File: src/rtl/tilelink_a_request_queue_if.sv
// TileLink A-channel request queue bus bundle.
// A in (upstream), A out (downstream), and the observed D handshake.
interface tilelink_a_request_queue_if;
  logic        in_a_valid;
  logic        in_a_ready;
  logic [79:0] in_a_bits;
  logic        out_a_valid;
  logic        out_a_ready;
  logic [79:0] out_a_bits;
  logic        d_valid;
  logic        d_ready;
  logic [2:0]  d_bits_opcode;
  logic [3:0]  d_bits_size;

  modport slave (
    input  in_a_valid,
    input  in_a_bits,
    output in_a_ready,
    output out_a_valid,
    output out_a_bits,
    input  out_a_ready,
    input  d_valid,
    input  d_ready,
    input  d_bits_opcode,
    input  d_bits_size
  );

  modport master (
    output in_a_valid,
    output in_a_bits,
    input  in_a_ready,
    input  out_a_valid,
    input  out_a_bits,
    output out_a_ready,
    output d_valid,
    output d_ready,
    output d_bits_opcode,
    output d_bits_size
  );
endinterface

File: src/rtl/tilelink_a_request_queue.sv
// TileLink A request FIFO with an outstanding-message cap fed by D snooping.
// Ports: clock, resetn (async low), bus (A in/out, D snoop), occupancy, inflight, proto_err.
module tilelink_a_request_queue #(
  parameter int DEPTH        = 4,
  parameter int MAX_INFLIGHT = 2
) (
  input  logic                      clock,
  input  logic                      resetn,
  tilelink_a_request_queue_if.slave bus,
  output logic [$clog2(DEPTH):0]    occupancy,
  output logic [3:0]                inflight,
  output logic                      proto_err
);

  localparam int AW = $clog2(DEPTH);

  logic [79:0] mem [DEPTH];
  logic [AW:0] wr_ptr;
  logic [AW:0] rd_ptr;
  logic        resetn_q;
  logic [15:0] a_beat;
  logic [15:0] d_beat;
  logic        stall_q;
  logic [79:0] bits_q;

  logic        empty;
  logic        full;
  logic        push;
  logic        pop;
  logic [2:0]  h_op;
  logic [3:0]  h_size;
  logic [15:0] a_cnt;
  logic [15:0] d_cnt;
  logic        a_first;
  logic        a_last;
  logic        d_fire;
  logic        d_last;
  logic        inc;
  logic        dec_req;
  logic        underflow;
  logic        dec;
  logic        drop_err;
  logic        chg_err;

  function automatic logic [15:0] beats(input logic [3:0] size);
    if (size <= 4'd2) return 16'd1;
    return 16'd1 << (size - 4'd2);
  endfunction

  assign empty = (wr_ptr == rd_ptr);
  assign full  = (wr_ptr[AW] != rd_ptr[AW]) &&
                 (wr_ptr[AW-1:0] == rd_ptr[AW-1:0]);

  assign bus.in_a_ready = resetn_q && !full;
  assign push = bus.in_a_valid && bus.in_a_ready;

  assign bus.out_a_bits = mem[rd_ptr[AW-1:0]];
  assign h_op   = bus.out_a_bits[78:76];
  assign h_size = bus.out_a_bits[72:69];

  // Put/Arith/Logic carry data beats; everything else is one beat.
  assign a_cnt   = (h_op <= 3'd3) ? beats(h_size) : 16'd1;
  assign a_first = (a_beat == 16'd0);
  assign a_last  = (a_beat == a_cnt - 16'd1);

  // Only a new message is held back by the cap.
  assign bus.out_a_valid = !empty &&
    !(a_first && inflight == 4'(MAX_INFLIGHT));
  assign pop = bus.out_a_valid && bus.out_a_ready;

  assign d_cnt  = (bus.d_bits_opcode == 3'd1) ?
                  beats(bus.d_bits_size) : 16'd1;
  assign d_fire = bus.d_valid && bus.d_ready;
  assign d_last = (d_beat == d_cnt - 16'd1);

  assign inc       = pop && a_first;
  assign dec_req   = d_fire && d_last;
  assign underflow = dec_req && (inflight == 4'd0);
  assign dec       = dec_req && !underflow;

  assign drop_err = stall_q && !bus.out_a_valid;
  assign chg_err  = stall_q && (bus.out_a_bits != bits_q);

  assign occupancy = wr_ptr - rd_ptr;

  always_ff @(posedge clock) begin
    if (push) mem[wr_ptr[AW-1:0]] <= bus.in_a_bits;
  end

  always_ff @(posedge clock or negedge resetn) begin
    if (!resetn) begin
      resetn_q  <= 1'b0;
      wr_ptr    <= '0;
      rd_ptr    <= '0;
      a_beat    <= '0;
      d_beat    <= '0;
      inflight  <= '0;
      proto_err <= 1'b0;
      stall_q   <= 1'b0;
      bits_q    <= '0;
    end else begin
      resetn_q <= 1'b1;
      if (push) wr_ptr <= wr_ptr + 1'b1;
      if (pop) begin
        rd_ptr <= rd_ptr + 1'b1;
        a_beat <= a_last ? 16'd0 : a_beat + 16'd1;
      end
      if (d_fire) d_beat <= d_last ? 16'd0 : d_beat + 16'd1;
      if (inc && !dec) inflight <= inflight + 4'd1;
      else if (dec && !inc) inflight <= inflight - 4'd1;
      if (underflow || drop_err || chg_err) proto_err <= 1'b1;
      stall_q <= bus.out_a_valid && !bus.out_a_ready;
      bits_q  <= bus.out_a_bits;
    end
  end

endmodule

File: src/flat_wrapper.sv
// flat-port wrapper written by rule: the top's interface ports become plain ports
module tilelink_a_request_queue_flat 
#(
  parameter int DEPTH        = 4,
  parameter int MAX_INFLIGHT = 2
)
  (clock, resetn, occupancy, inflight, proto_err, bus_in_a_valid, bus_in_a_bits, bus_in_a_ready, bus_out_a_valid, bus_out_a_bits, bus_out_a_ready, bus_d_valid, bus_d_ready, bus_d_bits_opcode, bus_d_bits_size);
  tilelink_a_request_queue_if bus_i ();
  input  logic clock;
  input  logic resetn;
  output logic [$clog2(DEPTH):0] occupancy;
  output logic [3:0] inflight;
  output logic proto_err;
  input wire logic [$bits(bus_i.in_a_valid)-1:0] bus_in_a_valid;
  input wire logic [$bits(bus_i.in_a_bits)-1:0] bus_in_a_bits;
  output wire logic [$bits(bus_i.in_a_ready)-1:0] bus_in_a_ready;
  output wire logic [$bits(bus_i.out_a_valid)-1:0] bus_out_a_valid;
  output wire logic [$bits(bus_i.out_a_bits)-1:0] bus_out_a_bits;
  input wire logic [$bits(bus_i.out_a_ready)-1:0] bus_out_a_ready;
  input wire logic [$bits(bus_i.d_valid)-1:0] bus_d_valid;
  input wire logic [$bits(bus_i.d_ready)-1:0] bus_d_ready;
  input wire logic [$bits(bus_i.d_bits_opcode)-1:0] bus_d_bits_opcode;
  input wire logic [$bits(bus_i.d_bits_size)-1:0] bus_d_bits_size;
  assign bus_i.in_a_valid = bus_in_a_valid;
  assign bus_i.in_a_bits = bus_in_a_bits;
  assign bus_in_a_ready = bus_i.in_a_ready;
  assign bus_out_a_valid = bus_i.out_a_valid;
  assign bus_out_a_bits = bus_i.out_a_bits;
  assign bus_i.out_a_ready = bus_out_a_ready;
  assign bus_i.d_valid = bus_d_valid;
  assign bus_i.d_ready = bus_d_ready;
  assign bus_i.d_bits_opcode = bus_d_bits_opcode;
  assign bus_i.d_bits_size = bus_d_bits_size;
  tilelink_a_request_queue #(.DEPTH(DEPTH), .MAX_INFLIGHT(MAX_INFLIGHT)) u_core (.clock(clock), .resetn(resetn), .bus(bus_i), .occupancy(occupancy), .inflight(inflight), .proto_err(proto_err));
endmodule
File: config.mk
export PLATFORM = asap7
export DESIGN_NAME = tilelink_a_request_queue_flat
export DESIGN_NICKNAME = d
export VERILOG_FILES = /design/src/rtl/tilelink_a_request_queue_if.sv /design/src/rtl/tilelink_a_request_queue.sv /design/src/flat_wrapper.sv
export SDC_FILE = /design/constraint.sdc
export NUM_CORES = 1
export LEC_CHECK = 0
export ABC_AREA = 1
export BUFFER_PORTS_ARGS = -buffer_cell BUFx2_ASAP7_75t_R
export CAP_MARGIN = 20
export CORE_MARGIN = 1
export CORE_UTILIZATION = 25
export CORNER = BC
export CTS_CLUSTER_DIAMETER = 5
export DETAILED_ROUTE_END_ITERATION = 8
export PLACE_DENSITY_LB_ADDON = 0.2
export REMOVE_ABC_BUFFERS = 1
export SLEW_MARGIN = 25
export SYNTH_ARGS = -nofsm -noshare
export SYNTH_HDL_FRONTEND = slang
export SYNTH_SLANG_ARGS = --single-unit
File: constraint.sdc
# times in ps, capacitances in fF
create_clock -name clock -period 440 [get_ports clock]
set_input_delay 88 -clock clock [delete_from_list [all_inputs] [get_ports clock]]
set_output_delay 88 -clock clock [all_outputs]
set_load 1 [all_outputs]
==> flow_summary.json, run 1 <==
{
  "slew_headroom": 0.4475,
  "tritoncts": "done",
  "critical_path_arrival_ps": 330,
  "grt_pass1_vias": 18285,
  "tritoncts_num_sinks": 445,
  "routabilityCongestion": 0.5421,
  "cp_slowest_stage_delay_ps": 59,
  "grt_start_max_net_pins": 69,
  "fin_worst_skew_ps": 10.53,
  "synthesis.area_um2": 303.4,
  "layout_commonest_cell": "DFFHQNx1_ASAP7_75t_R",
  "die_footprint_mm2": 0.001357,
  "m4_length_um": 585,
  "yosys-top-cells-area": "DFFHQNx1_ASAP7_75t_R 31%, DFFASRHQNx1_ASAP7_75t_R 16%, AO21x1_ASAP7_75t_R 7.3%",
  "total_power_consumption_of_the_routed_design_uw": 11080,
  "clkLatencyLatePin_ps": 82,
  "drt_drc_violations_left": 0,
  "grt-busiest-layer": "M2",
  "path_cells": "INVx3 -> NOR2x2 -> BUFx6f -> AO22x1 -> NOR2x1 -> INVx1 -> BUFx2",
  "clock_pin_slew_on_the_worst_setup_and_hold_paths_ps": 8,
  "synthDistinctLibCells": 44,
  "initial_core_utilization": 0.2524,
  "yosys_warnings": 1,
  "worst_ir_drop_vdd_uv": 6583,
  "grtUsagem4": 0.02267,
  "die_w_um": 36.83,
  "clk_path_buf_depth": 3,
  "finalHoldViolCount": 0,
  "drv.max_cap_violation_count": 0,
  "standard_cell_row_count": 128,
  "dr.first_iter.drc_count": 365,
  "finalWorstSetupSlack_ps": 21.89,
  "final-max-slew-violation-count": 0,
  "power_frac_seq": 0.308,
  "min-delay-path-class": "in -> async",
  "power.share.combinational": 0.396,
  "final_net_count": 2538,
  "power.share.switching": 0.3264,
  "num_vias": 19724,
  "syn_area_per_cell_um2": 0.1383,
  "result_of_the_run": "completed",
  "syn_inst": 2194,
  "post_route_cells_drive_above_1_share": 0.2824,
  "dp_worst_setup_slack_ps": 74.52,
  "antenna_cells": 0,
  "routed_length_per_placed_instance_um": 2.540,
  "number_of_buffers_created_by_cts": 93,
  "final.hold.worst_slack_ps": 13.10,
  "groute.layer.m2.usage": 0.1513,
  "ctsResizeCount": 0,
  "global_route.usage.total": 0.06362,
  "clkPwrFrac": 0.295,
  "area.growth.synth_to_final_pct": 19.41,
  "max_freq_ghz": 2.392,
  "most_frequent_cells_in_the_layout": "320 x DFFHQNx1_ASAP7_75t_R, 252 x AO21x1_ASAP7_75t_R, 243 x NAND2x1_ASAP7_75t_R",
  "ctsRootBufferMaster": "BUFx8_ASAP7_75t_R",
  "detail_route.wirelength.m2_mm": 3.132,
  "die_h_um": 36.83,
  "layout.core_utilization": 0.3014,
  "total_congestion_overflow_after_global_routing": 0,
  "worst_pin_slew_ps": 176.8,
  "netlist.top_cell.by_area": "DFFHQNx1_ASAP7_75t_R",
  "drtAntennaViolNets": 0,
  "critPathSlowestCell": "DFFASRHQNx1_ASAP7_75t_R",
  "route.final.wire_length_mm": 7.229,
  "m3_usage": 0.1199,
  "postLayoutCellArea_um2": 362.2,
  "drt_first_pass_iters": 4,
  "port_buffers": 182,
  "dpl.hpwl_mm": 4.766,
  "timing.critical_path.required_ps": 352,
  "p_switching_uw": 3617,
  "critical_path.startpoint_type": "flop",
  "intPower_uw": 7465,
  "rsz0062_at_grt": "false",
  "cts-htree-levels": 3,
  "m3RoutedLength_mm": 3.242,
  "dpl-instance-area_um2": 321.7,
  "design.portCount": 183,
  "setup_viol": 0,
  "synth.yosys.seq_area_share": 0.4638,
  "final_period_minus_worst_setup_slack_ps": 418.1,
  "netlist.area_leader.share": 0.3076,
  "p_per_area_mw_per_mm2": 30590,
  "worstSetupEndpointType": "primary output",
  "power.leakage_uw": 0.2098,
  "avgViaCountPerCell": 6.930,
  "worstPathMaxFanout": 67,
  "grt_pass1_wl_mm": 10.72,
  "core-area_mm2": 0.001202,
  "worstSetupPathType": "reg -> out",
  "fin_crit_sh": 0.9502,
  "postSynthRegisterBits": 445
}
-- worst max-delay path, delay by kind of cell, from the launching register on --
family          cells  cell delay (ps)
buf+inv             4               88
flops               1               59
compound gates      1               40
simple gates        2               31
-- power groups by stage --
stage               Sequential (uW)  Combinational (uW)  Clock, uW
floorplan                      3430                3620          0
global placement               3450                4410          0
detailed placement             3460                4420          0
CTS                            3430                4450       3310
global route                   3460                4650       3390
finish                         3420                4390       3270
-- cell families after synthesis --
kind of cell | after synthesis | synth area share
simple gates | 597 | 0.1861
flops | 445 | 0.4638
other cells | 1 | 0.0001442
xor+xnor | 94 | 0.04974
buf+inv | 430 | 0.08180
compound gates | 625 | 0.2173
fa+ha+maj | 2 | 0.001105
-- Yosys cell counts (all sizes together) --
cell type,instances
DFFASRHQN,125
AOI22,11
XOR2,67
DFFHQN,320
OA21,168
AOI211,1
NOR3,10
BUF,184
AOI21,91
OAI21,15
NOR2,218
AOI221,2
MAJ,1
AO22,8
OR3,2
NAND3,19
NAND2,248
OR5,2
TIEHI,1
AO32,2
INV,246
AND2,25
OA22,4
AND3,44
AO221,66
OR4,8
AND4,17
XNOR2,27
FA,1
OAI22,4
AO21,253
OR2,4
-- per-stage QoR --
stage	setup TNS (ps)	instances
final	0	2846
after global placement	0	2667
after CTS	0	2843
after floorplan	-105766	2135
after detailed placement	0	2667
after global routing	0	2846
-- what timing repair did --
item / CTS / global route
hold buffers: 0 / 0
setup buffers: 0 / 2
setup endpoints to repair: 0 / 3
-- final cells by class --
class	instances	area [um^2]
clock inverters	28	3.951
inverters	246	10.85
well taps	321	9.360
flip-flops and latches	445	140.7
tie cells	126	5.511
clock buffers	148	36.00
multi-input cells	1318	138.0
fillers	5301	839.6
repair buffers	214	17.89
-- final timing paths --
| kind | endpoint | cells after the start | slack, ps | start |
|---|---|---|---|---|
| max | bus_out_a_bits[9] | 7 | 22 | u_core.rd_ptr[0] |
| min reg2reg | u_core.proto_err | 1 | 33 | u_core.stall_q |
| min | u_core.d_beat[0] | 1 | 13 | resetn |
| max in group asynchronous | u_core.bits_q[79] | 3 | 324 | resetn |
| max reg2reg | u_core.a_beat[9] | 15 | 67 | u_core.rd_ptr[0] |
| min in group clock | u_core.mem[2][39] | 2 | 24 | bus_in_a_bits[39] |
-- sequential cells by signal, indices dropped and copies added, names as in the netlist --
name	flops
u_core.bits_q	80
u_core.wr_ptr	3
u_core.proto_err	1
u_core.rd_ptr	3
u_core.a_beat	16
u_core.resetn_q	1
u_core.stall_q	1
u_core.mem	320
u_core.inflight	4
u_core.d_beat	16
-- layer usage --
layer  part of all wire  vias to the layer above
M5                0.037                        0
M4                0.081                      217
M7                    0                        -
M3                 0.45                      867
M2                 0.43                    11116
M1                    -                     7524
M6                    0                        0
No activity file was read; power rests on OpenSTA's default activity.
==> run 2, diff against run 1 <==
--- a/config.mk
+++ b/config.mk
@@ -5,7 +5,6 @@
 export SDC_FILE = /design/constraint.sdc
 export NUM_CORES = 1
 export LEC_CHECK = 0
-export ABC_AREA = 1
 export BUFFER_PORTS_ARGS = -buffer_cell BUFx2_ASAP7_75t_R
 export CAP_MARGIN = 20
 export CORE_MARGIN = 1
==> flow_summary.json, run 2 <==
{
  "layout.core_utilization": 0.3056,
  "clk_path_buf_depth": 3,
  "result_of_the_run": "completed",
  "routabilityCongestion": 0.5381,
  "synth_compound_area_frac": 0.2098,
  "final-max-slew-violation-count": 0,
  "grt_pass1_wl_mm": 11.25,
  "final_net_count": 2548,
  "yosys_warnings": 1,
  "largest_register_ff_count": 320,
  "drv.max_cap_violation_count": 0,
  "tritoncts_num_sinks": 445,
  "synth-simple-area-share": 0.2171,
  "synth_top_flop_cell": "DFFHQNx1_ASAP7_75t_R",
  "ctsRootBufferMaster": "BUFx8_ASAP7_75t_R",
  "die_h_um": 36.69,
  "most_frequent_cells_in_the_layout": "377 x AO21x1_ASAP7_75t_R, 320 x DFFHQNx1_ASAP7_75t_R, 248 x NOR2x1_ASAP7_75t_R",
  "critical_path.startpoint_type": "flop",
  "timing.critical_path.required_ps": 352,
  "antenna_cells": 0,
  "worstPathMaxFanout": 73,
  "power.leakage_uw": 0.2242,
  "synth.most_common_cell": "AO21x1_ASAP7_75t_R",
  "die_w_um": 36.69,
  "worst_pin_slew_ps": 182.6,
  "route.final.wire_length_mm": 7.692,
  "final_period_minus_worst_setup_slack_ps": 423.7,
  "global_route.usage.total": 0.06716,
  "fill_cells": 5308,
  "cp_slowest_stage_delay_ps": 45,
  "fin_worst_skew_ps": 9.265,
  "clkLatencyLatePin_ps": 82,
  "core-area_mm2": 0.001196,
  "clock_pin_slew_on_the_worst_setup_and_hold_paths_ps": 8,
  "worstSetupPathType": "reg -> out",
  "synthXorXnorAreaFrac": 0.04959,
  "synth-async-reset-ratio": 0.2809,
  "port_buffers": 182,
  "standard_cell_row_count": 128,
  "synth-adder-area-share": 0.0006787,
  "avgViaCountPerCell": 7.089,
  "dr.first_iter.drc_count": 366,
  "holdBufCountCts": 0,
  "synth.yosys.seq_area_share": 0.4678,
  "number_of_buffers_created_by_cts": 94,
  "routed_length_per_placed_instance_um": 2.693,
  "finalHoldViolCount": 0,
  "netlist.top_cell.by_area": "DFFHQNx1_ASAP7_75t_R",
  "total_congestion_overflow_after_global_routing": 0,
  "final.hold.worst_slack_ps": 21.75,
  "p_per_area_mw_per_mm2": 31260,
  "cts-htree-levels": 3,
  "setup_viol": 0,
  "num_vias": 20247,
  "grt_start_max_net_pins": 144,
  "synthDistinctLibCells": 40,
  "post_route_cells_drive_above_1_share": 0.3254,
  "grt_pass1_vias": 18732,
  "drt_drc_violations_left": 0,
  "initial_core_utilization": 0.2514,
  "area.growth.synth_to_final_pct": 21.55,
  "critical_path.n_buffers_inverters": 4,
  "die_footprint_mm2": 0.001346,
  "synth_top_cells_by_count": "377 x AO21x1_ASAP7_75t_R, 320 x DFFHQNx1_ASAP7_75t_R, 248 x NOR2x1_ASAP7_75t_R, 135 x BUFx2_ASAP7_75t_R, 128 x NAND2x1_ASAP7_75t_R",
  "synthesis.area_um2": 300.8,
  "path_cells": "BUFx3 -> BUFx24 -> BUFx16f -> NAND2x1 -> OA211x2 -> AO21x1 -> BUFx2",
  "drt_first_pass_iters": 4,
  "netlist.area_leader.share": 0.3102,
  "slew_headroom": 0.4295,
  "critical_path_arrival_ps": 336,
  "min-delay-path-class": "in -> async",
  "dpl.hpwl_mm": 4.918,
  "syn_area_per_cell_um2": 0.1395,
  "critical_path.top_delay_family": "buffers and inverters",
  "max_freq_ghz": 2.360,
  "tritoncts": "done",
  "synth_comb_area_leader": "simple AND/OR/NAND/NOR gates",
  "yosys-top-cells-area": "DFFHQNx1_ASAP7_75t_R 31%, DFFASRHQNx1_ASAP7_75t_R 16%, AO21x1_ASAP7_75t_R 11%",
  "critPathSlowestCell": "DFFASRHQNx1_ASAP7_75t_R",
  "worst_ir_drop_vdd_uv": 6751,
  "design.portCount": 183,
  "worstSetupEndpointType": "primary output",
  "layout_commonest_cell": "AO21x1_ASAP7_75t_R",
  "syn_inst": 2156,
  "drtAntennaViolNets": 0,
  "fin_crit_sh": 0.9630,
  "postSynthRegisterBits": 445
}
run 2: changes by cell type in the layout (fill, tap and decap cells not counted), sizes merged, moves of 31 or more:
cell	delta
AND2	+78
AO21	+124
AO221	-66
AOI21	-87
INV	-117
NAND2	-120
NOR2	+31
OA21	-159
OA211	+108
OAI21	+77
OR2	+79
OR3	+45
run 2: power breakdown:
part | internal (uW) | total, uW | switching, uW
clock network | 2470 | 3450 | 976
logic | 2440 | 4520 | 2080
registers | 2890 | 3450 | 567
total | 7800 | 11400 | 3630
run 2: repair_timing:
action                     CTS  global route
setup endpoints to repair    1            29
gates cloned                 0             4
pin swaps                    0             0
gates resized for setup      2             4
setup buffers                0             3
run 2: area by class of cell:
type | count | area (um^2) | area share
clock buffers | 150 | 38.59 | 0.1056
clock inverters | 27 | 2.858 | 0.007817
well taps | 321 | 9.360 | 0.02560
flip-flops and latches | 445 | 140.7 | 0.3849
multi-input cells | 1437 | 143.9 | 0.3936
inverters | 127 | 5.628 | 0.01539
repair buffers | 223 | 19.06 | 0.05213
tie cells | 126 | 5.511 | 0.01508
run 2: through the flow:
step / worst slack (ps) / std cells / TNS (ps) / total power [uW] / cell area, um^2
finish: 16.30 / 2856 / 0 / 11430 / 365.6
global route: -1.259 / 2856 / -1.259 / 11850 / 365.6
CTS: 5.649 / 2849 / 0 / 11490 / 364.3
detailed placement: 51.87 / 2672 / 0 / 8008 / 322.7
global placement: 62.44 / 2672 / 0 / 7985 / 322.7
floorplan: -1043 / 2135 / -365282 / 7065 / 295.3
run 2: cell families (layout without fill, tap and decap cells):
| logic type | Yosys count | in the layout |
|---|---|---|
| other | 1 | 126 |
| and+or+nand+nor | 725 | 725 |
| buffers and inverters | 273 | 527 |
| AOI/OAI and AO/OA | 618 | 618 |
| DFF | 445 | 445 |
| xor gates and xnor gates | 93 | 93 |
| adders and majority gates | 1 | 1 |
run 2: final timing paths:
| path | from | endpoint | slack, ps | cells after the start |
|---|---|---|---|---|
| min in group clock | bus_in_a_bits[16] | u_core.mem[1][16] | 24 | 2 |
| min | resetn | u_core.bits_q[0] | 22 | 1 |
| max in group asynchronous | resetn | u_core.bits_q[48] | 343 | 2 |
| min reg2reg | u_core.stall_q | u_core.proto_err | 35 | 1 |
| max | u_core.rd_ptr[1] | bus_out_a_bits[73] | 16 | 7 |
| max reg2reg | u_core.rd_ptr[0] | u_core.a_beat[6] | 63 | 9 |
run 2: layer usage:
layer  global-route usage  vias to the layer above  routed length [um]
M7                      0                        -                   0
M5                0.01883                        0                 261
M6                      0                        0                   0
M1                      -                     7752                   -
M2                 0.1546                    11343                3190
M4                0.03039                      212                 762
M3                 0.1262                      940                3477
